**src/rtl/tx_pattern_gen_if.sv**
```systemverilog
`default_nettype none
// ============================================================================
//  Module      : tx_pattern_gen_if
//  Description : User-data valid/ready handshake into the transmit pattern
//                generator.
//                  data_in    : 8-bit user word
//                  data_valid : data_in carries a word
//                  data_ready : generator accepts data_in this cycle
//                master = word producer, slave = tx_pattern_gen.
//  Revision    : 1.0  initial release
// ============================================================================
interface tx_pattern_gen_if;
    logic [7:0] data_in;
    logic       data_valid;
    logic       data_ready;

    modport master (
        output data_in,
        output data_valid,
        input  data_ready
    );

    modport slave (
        input  data_in,
        input  data_valid,
        output data_ready
    );
endinterface
`default_nettype wire

```
**src/rtl/tx_pattern_gen.sv**
```systemverilog
`default_nettype none
// ============================================================================
//  Module      : tx_pattern_gen
//  Description : Transmit word source for an 8-bit serializer. Sends an idle
//                word, a PRBS7 (x^7+x^6+1) training burst, or user data, and
//                keeps saturating counters of sent and corrupted words.
//                Optional single-bit error injection is built in when the
//                macro TX_ERR_INJECT_EN is defined.
//  Ports       : clk160          rising-edge clock
//                rst             synchronous active-high reset
//                train_start     pulse: start / restart a training burst
//                train_hold      keep training past the end of the burst
//                data_en         go to / stay in the DATA state
//                data_if         user-data handshake (slave modport)
//                inject_err      pulse: corrupt bit 0 of the next sent word
//                reset_counters  synchronous clear of both counters
//                tx_word         registered word to the serializer (bit 0 first)
//                train_active    high while training
//                train_done      one-cycle pulse when a burst completes
//                words_sent      saturating count of PRBS + accepted data words
//                errs_injected   saturating count of injected errors
//  Revision    : 1.0  initial release
// ============================================================================
module tx_pattern_gen #(
    parameter int unsigned TRAIN_WORDS = 1024,
    parameter logic [7:0]  IDLE_WORD   = 8'hAC,
    parameter logic [6:0]  PRBS_SEED   = 7'h7F
) (
    input  wire logic         clk160,
    input  wire logic         rst,
    input  wire logic         train_start,
    input  wire logic         train_hold,
    input  wire logic         data_en,
    tx_pattern_gen_if.slave   data_if,
    input  wire logic         inject_err,
    input  wire logic         reset_counters,
    output logic [7:0]        tx_word,
    output logic              train_active,
    output logic              train_done,
    output logic [31:0]       words_sent,
    output logic [15:0]       errs_injected
);

    localparam logic [15:0] c_burst_load = 16'(TRAIN_WORDS - 1);

    typedef enum logic [1:0] {
        ST_IDLE  = 2'd0,
        ST_TRAIN = 2'd1,
        ST_DATA  = 2'd2
    } state_t;

    state_t      r_state, w_state_nxt;
    logic [6:0]  r_lfsr, w_lfsr_nxt;
    logic [15:0] r_burst_cnt, w_burst_cnt_nxt;
    logic [7:0]  r_tx_word;
    logic        r_train_done, w_done_nxt;
    logic [31:0] r_words_sent;
    logic [7:0]  w_word_sel;
    logic [7:0]  w_word_tx;
    logic        w_sent;
    logic        w_accept;
    logic        w_err_apply;
    logic [14:0] w_prbs;

    // Eight LFSR steps; returns {next_state, word}, word bit k = k-th new bit.
    function automatic logic [14:0] prbs_step(input logic [6:0] s_in);
        logic [6:0] s;
        logic [7:0] w;
        logic       b;
        s = s_in;
        w = '0;
        for (int k = 0; k < 8; k++) begin
            b    = s[6] ^ s[5];
            s    = {s[5:0], b};
            w[k] = b;
        end
        return {s, w};
    endfunction

    assign w_prbs = prbs_step(r_lfsr);

    // A start request takes the cycle, so no user word is accepted alongside it.
    assign data_if.data_ready = (r_state == ST_DATA) && data_en && !train_start;
    assign w_accept           = data_if.data_ready && data_if.data_valid;

    always_comb begin
        w_state_nxt     = r_state;
        w_lfsr_nxt      = r_lfsr;
        w_burst_cnt_nxt = r_burst_cnt;
        w_word_sel      = IDLE_WORD;
        w_sent          = 1'b0;
        w_done_nxt      = 1'b0;
        case (r_state)
            ST_IDLE: begin
                if (train_start) begin
                    w_state_nxt     = ST_TRAIN;
                    w_lfsr_nxt      = PRBS_SEED;
                    w_burst_cnt_nxt = c_burst_load;
                end else if (data_en) begin
                    w_state_nxt = ST_DATA;
                end
            end
            ST_TRAIN: begin
                if (train_start) begin
                    // Restart: the restart cycle itself emits an idle word.
                    w_lfsr_nxt      = PRBS_SEED;
                    w_burst_cnt_nxt = c_burst_load;
                end else begin
                    w_word_sel = w_prbs[7:0];
                    w_lfsr_nxt = w_prbs[14:8];
                    w_sent     = 1'b1;
                    if (r_burst_cnt != 16'd0) begin
                        w_burst_cnt_nxt = r_burst_cnt - 16'd1;
                    end else if (!train_hold) begin
                        w_done_nxt  = 1'b1;
                        w_state_nxt = data_en ? ST_DATA : ST_IDLE;
                    end
                end
            end
            ST_DATA: begin
                if (train_start) begin
                    w_state_nxt     = ST_TRAIN;
                    w_lfsr_nxt      = PRBS_SEED;
                    w_burst_cnt_nxt = c_burst_load;
                end else if (!data_en) begin
                    w_state_nxt = ST_IDLE;
                end else if (w_accept) begin
                    w_word_sel = data_if.data_in;
                    w_sent     = 1'b1;
                end
            end
            default: begin
                w_state_nxt = ST_IDLE;
            end
        endcase
    end

    assign w_word_tx = w_word_sel ^ {7'd0, w_err_apply};

    always_ff @(posedge clk160) begin
        if (rst) begin
            r_state      <= ST_IDLE;
            r_tx_word    <= IDLE_WORD;
            r_lfsr       <= PRBS_SEED;
            r_burst_cnt  <= 16'd0;
            r_train_done <= 1'b0;
            r_words_sent <= 32'd0;
        end else begin
            r_state      <= w_state_nxt;
            r_tx_word    <= w_word_tx;
            r_lfsr       <= w_lfsr_nxt;
            r_burst_cnt  <= w_burst_cnt_nxt;
            r_train_done <= w_done_nxt;
            if (reset_counters) begin
                r_words_sent <= 32'd0;
            end else if (w_sent && (r_words_sent != 32'hFFFF_FFFF)) begin
                r_words_sent <= r_words_sent + 32'd1;
            end
        end
    end

`ifdef TX_ERR_INJECT_EN
    logic        r_err_pend;
    logic [15:0] r_errs;

    // Idle words never consume the pending flag.
    assign w_err_apply = r_err_pend && w_sent;

    always_ff @(posedge clk160) begin
        if (rst) begin
            r_err_pend <= 1'b0;
            r_errs     <= 16'd0;
        end else begin
            // A pulse landing while a request is outstanding merges into it.
            if (w_err_apply) begin
                r_err_pend <= 1'b0;
            end else if (inject_err) begin
                r_err_pend <= 1'b1;
            end
            if (reset_counters) begin
                r_errs <= 16'd0;
            end else if (w_err_apply && (r_errs != 16'hFFFF)) begin
                r_errs <= r_errs + 16'd1;
            end
        end
    end

    assign errs_injected = r_errs;
`else
    logic w_unused_inject;
    assign w_unused_inject = inject_err;
    assign w_err_apply     = 1'b0;
    assign errs_injected   = 16'd0;
`endif

    assign tx_word      = r_tx_word;
    assign train_active = (r_state == ST_TRAIN);
    assign train_done   = r_train_done;
    assign words_sent   = r_words_sent;

endmodule
`default_nettype wire
```
**src/flat_wrapper.sv**
```systemverilog
// flat-port wrapper written by rule: the top's interface ports become plain ports
module tx_pattern_gen_flat 
#(
    parameter int unsigned TRAIN_WORDS = 1024,
    parameter logic [7:0]  IDLE_WORD   = 8'hAC,
    parameter logic [6:0]  PRBS_SEED   = 7'h7F
)
  (clk160, rst, train_start, train_hold, data_en, inject_err, reset_counters, tx_word, train_active, train_done, words_sent, errs_injected, data_if_data_in, data_if_data_valid, data_if_data_ready);
  tx_pattern_gen_if data_if_i ();
  input  wire logic clk160;
  input  wire logic rst;
  input  wire logic train_start;
  input  wire logic train_hold;
  input  wire logic data_en;
  input  wire logic inject_err;
  input  wire logic reset_counters;
  output logic [7:0] tx_word;
  output logic train_active;
  output logic train_done;
  output logic [31:0] words_sent;
  output logic [15:0] errs_injected;
  input wire logic [$bits(data_if_i.data_in)-1:0] data_if_data_in;
  input wire logic [$bits(data_if_i.data_valid)-1:0] data_if_data_valid;
  output wire logic [$bits(data_if_i.data_ready)-1:0] data_if_data_ready;
  assign data_if_i.data_in = data_if_data_in;
  assign data_if_i.data_valid = data_if_data_valid;
  assign data_if_data_ready = data_if_i.data_ready;
  tx_pattern_gen #(.TRAIN_WORDS(TRAIN_WORDS), .IDLE_WORD(IDLE_WORD), .PRBS_SEED(PRBS_SEED)) u_core (.clk160(clk160), .rst(rst), .train_start(train_start), .train_hold(train_hold), .data_en(data_en), .data_if(data_if_i), .inject_err(inject_err), .reset_counters(reset_counters), .tx_word(tx_word), .train_active(train_active), .train_done(train_done), .words_sent(words_sent), .errs_injected(errs_injected));
endmodule
```
**config.mk**
```make
export PLATFORM = ihp-sg13g2
export DESIGN_NAME = tx_pattern_gen_flat
export DESIGN_NICKNAME = d
export VERILOG_FILES = /design/src/rtl/tx_pattern_gen_if.sv /design/src/rtl/tx_pattern_gen.sv /design/src/flat_wrapper.sv
export SDC_FILE = /design/constraint.sdc
export NUM_CORES = 1
export LEC_CHECK = 0
export BUFFER_PORTS_ARGS = -buffer_cell sg13g2_buf_2
export CORE_MARGIN = 35
export CORE_UTILIZATION = 51
export DETAILED_ROUTE_END_ITERATION = 16
export PLACE_DENSITY = 0.87
export SLEW_MARGIN = 20
export SYNTH_ARGS = -nofsm -noshare
export SYNTH_HDL_FRONTEND = slang
export SYNTH_SLANG_ARGS = --single-unit
```
**constraint.sdc**
```tcl
create_clock -name clk160 -period 1.5 [get_ports clk160]
set_clock_uncertainty 0.15 [all_clocks]
set_input_delay 0.075 -clock clk160 [delete_from_list [all_inputs] [get_ports clk160]]
set_output_delay 0.075 -clock clk160 [all_outputs]
set_load 0.02 [all_outputs]
```
**Word level (Yosys, flattened, before mapping)**

Cells that the tools add are included.

- Add/sub/neg operators: 2
- Multiply operators: 0
- Divide/modulo/power cells: 0
- Order comparisons: 0
- Equal/unequal tests: 10
- Shift-type cells: 0
- Multiplexer cells: 27
- Bitwise gates (word level): 9
- Reduce and logical (&&, ||, !) cells: 14

Operator list:

| cell | number |
|---|---|
| $mux 16 | 3 |
| $add 32x1->32 const B | 1 |
| $mux 8 | 4 |
| $ne 32x32->1 const B | 1 |
| $pmux 16 s2 | 1 |
| $mux 2 | 8 |
| $pmux 8 s2 | 1 |
| $reduce_bool 16->1 | 1 |
| $sub 16x1->16 const B | 1 |
| $mux 7 | 2 |
| $pmux 7 s2 | 1 |
| $xor 1x1->1 | 8 |
| $ne 2x2->1 const B | 3 |
| $ne 3x3->1 const B | 2 |
| $pmux 2 s3 | 1 |
| $mux 1 | 5 |
| $reduce_and 5->1 | 1 |
| $logic_and 1x1->1 | 4 |
| $reduce_or 2->1 | 2 |
| $reduce_or 4->1 | 1 |
| $ne 3x2->1 const B | 1 |
| $reduce_and 3->1 | 1 |
| $eq 2x1->1 const B | 1 |
| $eq 2x2->1 const B | 1 |
| 7 further kinds | 7 |

- Register bits after elaboration: 66
- Bits in latches: 0
- Memory bits (writable): 0
- Bits in read-only memories: 0
- Input bits: 16
- Output and inout port bits: 59
- Word-level logic and storage cells: 68
- Memories: 0

**Logic depth before layout (Yosys ltp)**

Gate-level depths: netlist of run 1.

- Depth after elaboration: 9
- Gate-level depth with buffers: 9
- Mapped depth without buffers: 6

**Worst setup path after synthesis of run 1**

Ideal clock, no wire load.

- Kind: register to register
- From: register u_core.r_words_sent[0] (netlist: u_core.words_sent[0])
- To: register u_core.r_words_sent[16] (netlist: u_core.words_sent[16])
- Setup time: 0.122 ns
- Data arrival time: 1.310 ns
- Data required time: 1.228 ns
- Slack: -0.082 ns
- Cell stages (with the launch flop): 9
- Path buffers: 3
- Clock period less this slack: 1.582 ns
- Path through: dfrbpq_1 and4_1 buf_2 and4_1 buf_1 nand3_1 buf_1 nor4_1 mux2_1

- Cells in the longest elaborated chain, start to end: 2
- Elaborated cells between the ends (all ways): 3
- Those cells by class: add/sub: 1; eq/ne: 1; reduce/logical: 1

RTL lines:

| item | RTL line | text |
|---|---|---|
| start: declaration | tx_pattern_gen.sv:57 | `logic [31:0] r_words_sent;` |
| start signal: assignment | tx_pattern_gen.sv:157 | `r_words_sent <= r_words_sent + 32'd1;` |
| branches (longest 2 deep; another with $add 32x1->32) | - |  |

Several ways; the timed one is not identified.
A chain may end at the register's enable or synchronous reset.

**Worst setup path after layout of run 1**

- From: register u_core.r_words_sent[11] (netlist: u_core.words_sent[11])
- To: register u_core.r_words_sent[26] (netlist: u_core.words_sent[26])

Same word-level chain as after synthesis.

==> results of run 1 <==
## how the worst max path moves through the flow
stage,from,slack (ps),end
finish,u_core.words_sent[11]$_SDFFE_PP0P_,9,u_core.words_sent[26]$_SDFFE_PP0P_
CTS,u_core.words_sent[11]$_SDFFE_PP0P_,10,u_core.words_sent[24]$_SDFFE_PP0P_
global placement,u_core.words_sent[2]$_SDFFE_PP0P_,10,u_core.words_sent[14]$_SDFFE_PP0P_
detailed placement,u_core.words_sent[3]$_SDFFE_PP0P_,-70,u_core.words_sent[12]$_SDFFE_PP0P_
floorplan,u_core.words_sent[0]$_SDFFE_PP0P_,-30,u_core.words_sent[16]$_SDFFE_PP0P_
global route,u_core.words_sent[11]$_SDFFE_PP0P_,-60,u_core.words_sent[26]$_SDFFE_PP0P_
## layer usage
metal,global-route usage,part of all wire,up-vias
Metal1,-,-,1952
Metal4,0.000128,0.043,0
Metal3,0.0893,0.40,138
Metal5,0,0,-
Metal2,0.163,0.56,1723
## cell type report
cell class | instances | area, um^2 | area share
Clock buffer | 18 | 399 | 0.0442
Clock inverter | 14 | 76.2 | 0.00843
Inverter | 18 | 99.8 | 0.0110
Multi-Input combinational cell | 320 | 3280 | 0.363
Sequential cell | 66 | 3250 | 0.360
Tie cell | 82 | 595 | 0.0658
Timing Repair Buffer | 146 | 1340 | 0.148
## critical path, stage by stage (launching register included)
cell and delay (ps):
dfrbpq_2 200, nand4_1 140, buf_4 120, or3_1 140, or4_1 270, buf_2 120, or3_1 150, a21oi_2 70
## cell usage after synthesis
cell / instances / area share
a21o_1: 1 / 0.0018
a21oi_1: 31 / 0.041
a221oi_1: 4 / 0.0084
a22oi_1: 5 / 0.0079
and2_1: 21 / 0.028
and3_1: 8 / 0.015
and4_1: 11 / 0.023
buf_1: 39 / 0.041
buf_16: 1 / 0.0066
buf_2: 4 / 0.0053
dfrbpq_1: 66 / 0.47
inv_1: 18 / 0.014
mux2_1: 14 / 0.037
nand2_1: 23 / 0.024
nand2b_1: 5 / 0.0066
nand3_1: 17 / 0.022
nand3b_1: 4 / 0.0074
nand4_1: 12 / 0.019
nor2_1: 53 / 0.056
nor2b_1: 6 / 0.0079
nor3_1: 21 / 0.028
nor4_1: 7 / 0.011
nor4_2: 1 / 0.0032
o21ai_1: 52 / 0.068
or2_1: 2 / 0.0026
or3_1: 11 / 0.020
or4_1: 3 / 0.0063
tiehi: 1 / 0.0011
tielo: 1 / 0.0011
xor2_1: 8 / 0.017
## registers in the layout, summed over array words and instances, names as in the netlist
register	count
u_core.r_burst_cnt	16
u_core.r_state	2
u_core.words_sent	32
u_core.r_lfsr	7
u_core.tx_word	8
u_core.train_done	1
## logic make-up after synthesis
group	Yosys count	synth area share
simple gates	205	0.280
compound gates	93	0.127
flops	66	0.469
buf+inv	62	0.0672
mux	14	0.0369
xor+xnor	8	0.0169
other cells	2	0.00211
## per-stage QoR
stage / power (mW) / setup TNS, ps / setup slack, ps / cells / hold slack (ps)
2_1_floorplan: 2.68 / -79.8 / -30.9 / 530 / 28.0
3_3_place_gp: 2.72 / 0 / 12.0 / 596 / 107
3_5_place_dp: 2.74 / -229 / -69.3 / 596 / 113
4_1_cts: 4.14 / 0 / 10.0 / 645 / 140
5_1_grt: 4.27 / -768 / -62.9 / 664 / 138
6_report: 4.15 / 0 / 8.80 / 664 / 150
## what timing repair did
action                                  4_1_cts  5_1_grt
endpoints found under the setup margin       17       38
pin swaps                                     1       13
resized for setup                             2       27
hold buffers                                 14        0
setup buffers                                 3       19
endpoints found under the hold margin        29        0
## power by group through the flow
stage | Clock [mW] | Sequential (mW) | Combinational, mW
6_report | 1.38 | 2.45 | 0.319
5_1_grt | 1.47 | 2.45 | 0.353
4_1_cts | 1.39 | 2.44 | 0.299
3_5_place_dp | 0 | 2.47 | 0.273
3_3_place_gp | 0 | 2.46 | 0.261
2_1_floorplan | 0 | 2.46 | 0.211
==> results.md, run 1 <==
- Gr usage total: 0.0612
- CTS root buf: buf_4
- Worst r2r dst: u_core.words_sent[26]$_SDFFE_PP0P_
- Ant. Diodes: 0
- Startpoint types: register
- Leak pwr: ~310 nW
- Peak Freq: 671 MHz
- Total number of vias: approximately 3800
- Via density: 5.74
- Worst R2R Path Depth: 7
- Routed len/inst: between 20 and 25 um
- Full die area: ~35000 um^2
- I/O pin count: between 70 and 80
- Largest net degree at the start of global routing: 17
- Detailed Routing Iterations Pass 1: 4
- Worst slew margin: 0.902
- Sequential cell area fraction in the yosys report: 0.469
- Switch share: 0.187
- Wire length on Metal2: between 9 and 10 mm
- CTS tree: built
- Reg clk slew, reported paths: 30 ps
- Violated checks: max-fanout violations
- Hold endpoint: u_core.r_state[0]$_SDFFE_PP0P_
- Well Taps: 0
- Nature of the critical path endpoint: register
- Syn-to-layout area delta: 31.3%
- Hold depth: 3
- Seq cells post-synth: between 60 and 70
- Metal4 WL post-DR: 709 um
- Max-fanout violation count: 1
- Type of the most critical hold path: in2reg
- Routed WL: roughly 16 mm
- R2R setup slack: 9 ps
- Die H: 186 um
- First-pass GRT wire length: 24.1 mm
- Syn_area_per_cell: about 15 um^2
- TritonCTS buffer count: 17
- Yosys synthesis warning count: 1
- Final hold vios: 0
- IO buf count: 57
- P per Cell Area: around 460 nW/um^2
- Vias in the first global route: 3606
- Clock latency at the later pin of the worst-skew pair: approximately 340 ps
- Critical Path AT: 1550 ps
- Global placer's final weighted congestion: roughly 0.53
- Finished Core Util: 0.686
- Site Rows: 30
- Post-DRT Antenna Nets: 0
- CTS H-Tree Depth: 4
- DP HPWL: 12.3 mm
- Max clock buf depth: 2
- CTS sink count: 66
- Core box area: around 13000 um^2
- Area post-placement: between 8000 and 9000 um^2
- Clk pwr share: 0.333
- HP Start: rst
- Flop pwr share: 0.590
- Final period util: 0.994
- Max_cap viols: 0
- Share of post-route cells with drive strength above 1: 0.170
- Crit Path Max Fanout: 4
- Post-synth cell types: 30
- Initial antenna violation count: 0
- Initial Util: 0.523
- Iter 0 DRT Violations: 272
- Setup violators final: 0
- Gate power share: 0.077
- Status: finished with violations
- Die X: around 190 um
- Worst R2R Start: u_core.words_sent[11]$_SDFFE_PP0P_
- Max-slew violation count: 0
- Final nets: between 600 and 700
- WL Metal3: approximately 6.6 mm
- Slew @ Worst Pin: approximately 250 ps
- # DRC: 0
- Design Area, Final: 9040 um^2
- Most frequent cells in the layout: buf_1, tiehi, buf_2
- Cell Area, Synth: just under 7000 um^2
- Pint: between 3 and 4 mW
- Congestion Overflow GR: 0
- Critical Path RT: between 1500 and 2000 ps
- Clock period minus worst slack: 1490 ps
- Fillers: 636
- Post-Synthesis Cells: 450
- Maximum VDD drop: roughly 0.011 V
- Crit path kind: reg2reg
- Sw Pwr: around 0.8 mW
(Power assumes the default switching activity.)
==> inputs of run 2 (changes only) <==
ABC_AREA = 1   (was unset)
CORE_ASPECT_RATIO = 0.5   (was unset)
==> results.md, run 2 <==
- Full die area: 35000 um^2 (+0.81%)
- Yosys top cell by area: dfrbpq_1
- CTS sink count: 66 (unchanged)
- Reg clk slew, reported paths: 30 ps (about the same)
- Total number of vias: 6044 (+59%)
- Type of the most critical hold path: in2reg
- PnR worst setup slack: -1440 ps (-1450 ps)
- Sequential cell area fraction in the yosys report: 0.485 (+0.0155)
- R2R setup slack: -1440 ps (-1450 ps)
- Max-fanout violation count: 1 (unchanged)
- CTS tree: built
- Post-Synthesis Cells: 457 (+1.6%)
- Gr usage total: 0.111 (+0.0502)
- TritonCTS buffer count: 17 (unchanged)
- Seq cells post-synth: 66 (unchanged)
- GRT Metal2 Usage: 0.273 (+0.110)
- Cell Area, Synth: 6670 um^2 (-3.2%)
- Detailed Routing Iterations Pass 1: 7 (+3)
- Largest net degree at the start of global routing: 17 (unchanged)
- Commonest non-fill, non-tap cell in the layout: buf_1
- CTS root buf: buf_8
- Syn-to-layout area delta: 68.4%
- Synth Flop Type: dfrbpq_1
- Initial antenna violation count: 0 (unchanged)
- Hold endpoint: u_core.train_done$_SDFF_PP0_
- Design Area, Final: 11200 um^2 (+24%)
- RSZ-0062 raised after global routing: true
- Post-Layout Cell Count: 858 (+29%)
- First-pass GRT wire length: 43.1 mm (+79%)
- Post-synth top cells: nand2_1, dfrbpq_1, a21oi_1, inv_1, nand3_1
- Ant. Diodes: 0 (unchanged)
- Total power: 5.72 mW (+38%)
- Final nets: 862 (+29%)
- Routed WL: 35.7 mm (+120%)
- Setup violators final: 59 (+59)
- Most frequent cells in the layout: buf_1, buf_2, tiehi
- CTS H-Tree Depth: 4 (unchanged)
- I/O pin count: 75 (unchanged)
- Max-slew violation count: 0 (unchanged)
- Initial Util: 0.547 (+0.0240)
- Slew @ Worst Pin: 334 ps (+88.5 ps)
- Critical Path RT: 1530 ps (-30 ps)
- Startpoint types: register
- Die X: 232 um (+24%)
- Via density: 7.04 (+23%)
- Routed len/inst: 41.6 um (+68%)
- Core box area: 12200 um^2 (-7.4%)
- Final hold vios: 0 (unchanged)
- Clock period minus worst slack: 2940 ps (+1450 ps)
- Critical Path AT: 2970 ps (+1420 ps)
- Max clock buf depth: 2 (unchanged)
- Worst slew margin: 0.867 (-0.0353)
- Max_cap viols: 0 (unchanged)
- Syn_area_per_cell: 14.6 um^2 (-4.7%)
- Nature of the critical path endpoint: register
- GRT Metal4 Usage: 0.0396 (+0.0395)
- HP Start: train_start
- Count leader, synth: nand2_1
- Worst R2R Start: u_core.words_sent[1]$_SDFFE_PP0P_
- Post-DRT Antenna Nets: 0 (unchanged)
- FF/Latch Area: 3240 um^2 (-0.33%)
- Worst R2R Path Depth: 18 (+11)
- Placed cells: 685 (+15%)
- DP HPWL: 12.5 mm (+0.99%)
- Post-synth cell types: 29 (-3.3%)
- Layer with the highest usage: Metal2
- Footprint of the multi-input gates: 3290 um^2 (+0.28%)
- Crit Path Max Fanout: 6 (+2)
- Worst r2r dst: u_core.words_sent[10]$_SDFFE_PP0P_
- Crit path kind: reg2reg
- Status: finished with violations
- Iter 0 DRT Violations: 1080 (+300%)
- Site Rows: 20 (-33%)
- Vias in the first global route: 5524 (+53%)
- IO buf count: 57 (unchanged)
- Well Taps: 0 (unchanged)
- Post-route setup TNS: -69100 ps (-69100 ps)
- Violated checks: max-fanout violations, negative setup slack
- Finished Core Util: 0.921 (+0.235)
- Max reg flops: 32 (unchanged)
- Metal3 usage: 0.150 (+0.0602)
- Synth top area share: 0.485 (+0.0155)
- Share of post-route cells with drive strength above 1: 0.275 (+0.105)
- Global placer's final weighted congestion: 0.514 (-3.7%)
- # DRC: 0 (unchanged)
- Leak pwr: 200 nW (-35%)
- Area post-placement: 8560 um^2 (+6.6%)
- Yosys synthesis warning count: 1 (unchanged)
- Fillers: 188 (-70%)
- Peak Freq: 340 MHz (-49%)
- Die H: 151 um (-19%)
- Congestion Overflow GR: 0 (unchanged)
- Maximum VDD drop: 0.00904 V (-17%)
- P per Cell Area: 509 nW/um^2 (+11%)
- Clock latency at the later pin of the worst-skew pair: 310 ps (-30 ps)
- Synth top area cells: dfrbpq_1, nand2_1, a21oi_1, xnor2_1, nand3_1
- Hold depth: 6 (+3)
- Final period util: 1.96 (+0.965)
-- run 2: changes by cell type after synthesis, moves of 20 or more --
cell / delta
a21oi_1: +20
and2_1: -20
inv_1: +33
nand2_1: +46
nand3_1: +20
nor2_1: -20
o21ai_1: -28
xnor2_1: +24
-- run 2: where the power goes --
| group | switching (mW) | internal, mW |
|---|---|---|
| registers | 0.0424 | 2.44 |
| logic | 0.480 | 0.288 |
| clock network | 0.844 | 1.63 |
-- run 2: final cells by class --
cell class | count | area share
Tie cell | 82 | 0.0530
Timing Repair Buffer | 320 | 0.265
Inverter | 51 | 0.0268
Multi-Input combinational cell | 308 | 0.293
Sequential cell | 66 | 0.289
Clock inverter | 14 | 0.00679
Clock buffer | 17 | 0.0667
-- run 2: repair_timing --
item                                   4_1_cts  5_1_grt
setup buffers                              130       25
hold buffers                                14        0
resized for setup                           52       74
cloned                                       0        0
setup endpoints to repair                   51       64
endpoints found under the hold margin       20        0
pin swaps                                   31       51
-- run 2: how the worst max path moves through the flow --
stage	slack (ps)	startpoint	cells past startpoint	endpoint
4_1_cts	-950	u_core.words_sent[1]$_SDFFE_PP0P_	17	u_core.words_sent[8]$_SDFFE_PP0P_
2_1_floorplan	-850	u_core.words_sent[1]$_SDFFE_PP0P_	15	u_core.words_sent[5]$_SDFFE_PP0P_
3_3_place_gp	-730	u_core.words_sent[2]$_SDFFE_PP0P_	15	u_core.words_sent[25]$_SDFFE_PP0P_
3_5_place_dp	-910	u_core.words_sent[1]$_SDFFE_PP0P_	16	u_core.words_sent[13]$_SDFFE_PP0P_
5_1_grt	-1470	u_core.words_sent[0]$_SDFFE_PP0P_	18	u_core.words_sent[10]$_SDFFE_PP0P_
6_report	-1440	u_core.words_sent[1]$_SDFFE_PP0P_	18	u_core.words_sent[10]$_SDFFE_PP0P_
-- run 2: per-stage QoR --
step	worst slack [ps]	hold WS (ps)
detailed placement	-906	63.3
finish	-1440	134
floorplan	-853	-16.9
CTS	-951	1.80
global route	-1470	99.3
global placement	-734	62.1
-- run 2: metal layers --
layer   routed length (um)  vias up
Metal2               12900     2676
Metal4                8610      134
Metal3               13200      991
Metal1                   -     2243
Metal5                 985        -
-- run 2: cells by family (layout without fill, tap and decap cells) --
| group | after synthesis | after routing | synth area share |
|---|---|---|---|
| xor+xnor | 28 | 28 | 0.0610 |
| buf+inv | 81 | 402 | 0.0816 |
| other cells | 2 | 82 | 0.00218 |
| simple gates | 194 | 194 | 0.247 |
| compound gates | 86 | 86 | 0.123 |
| flops | 66 | 66 | 0.485 |
-- run 2: critical path, stage by stage, from the launching register on --
cell	delay [ps]
dfrbpq_2	200
nand2_2	70
nor3_2	150
nand4_1	120
buf_2	130
nor3_2	130
nand4_1	200
nor3_2	150
nand4_1	200
nor3_2	160
nand4_1	170
buf_1	120
nor3_2	120
nand4_1	140
buf_2	130
buf_4	110
buf_1	110
a21oi_1	150
nor2_2	80
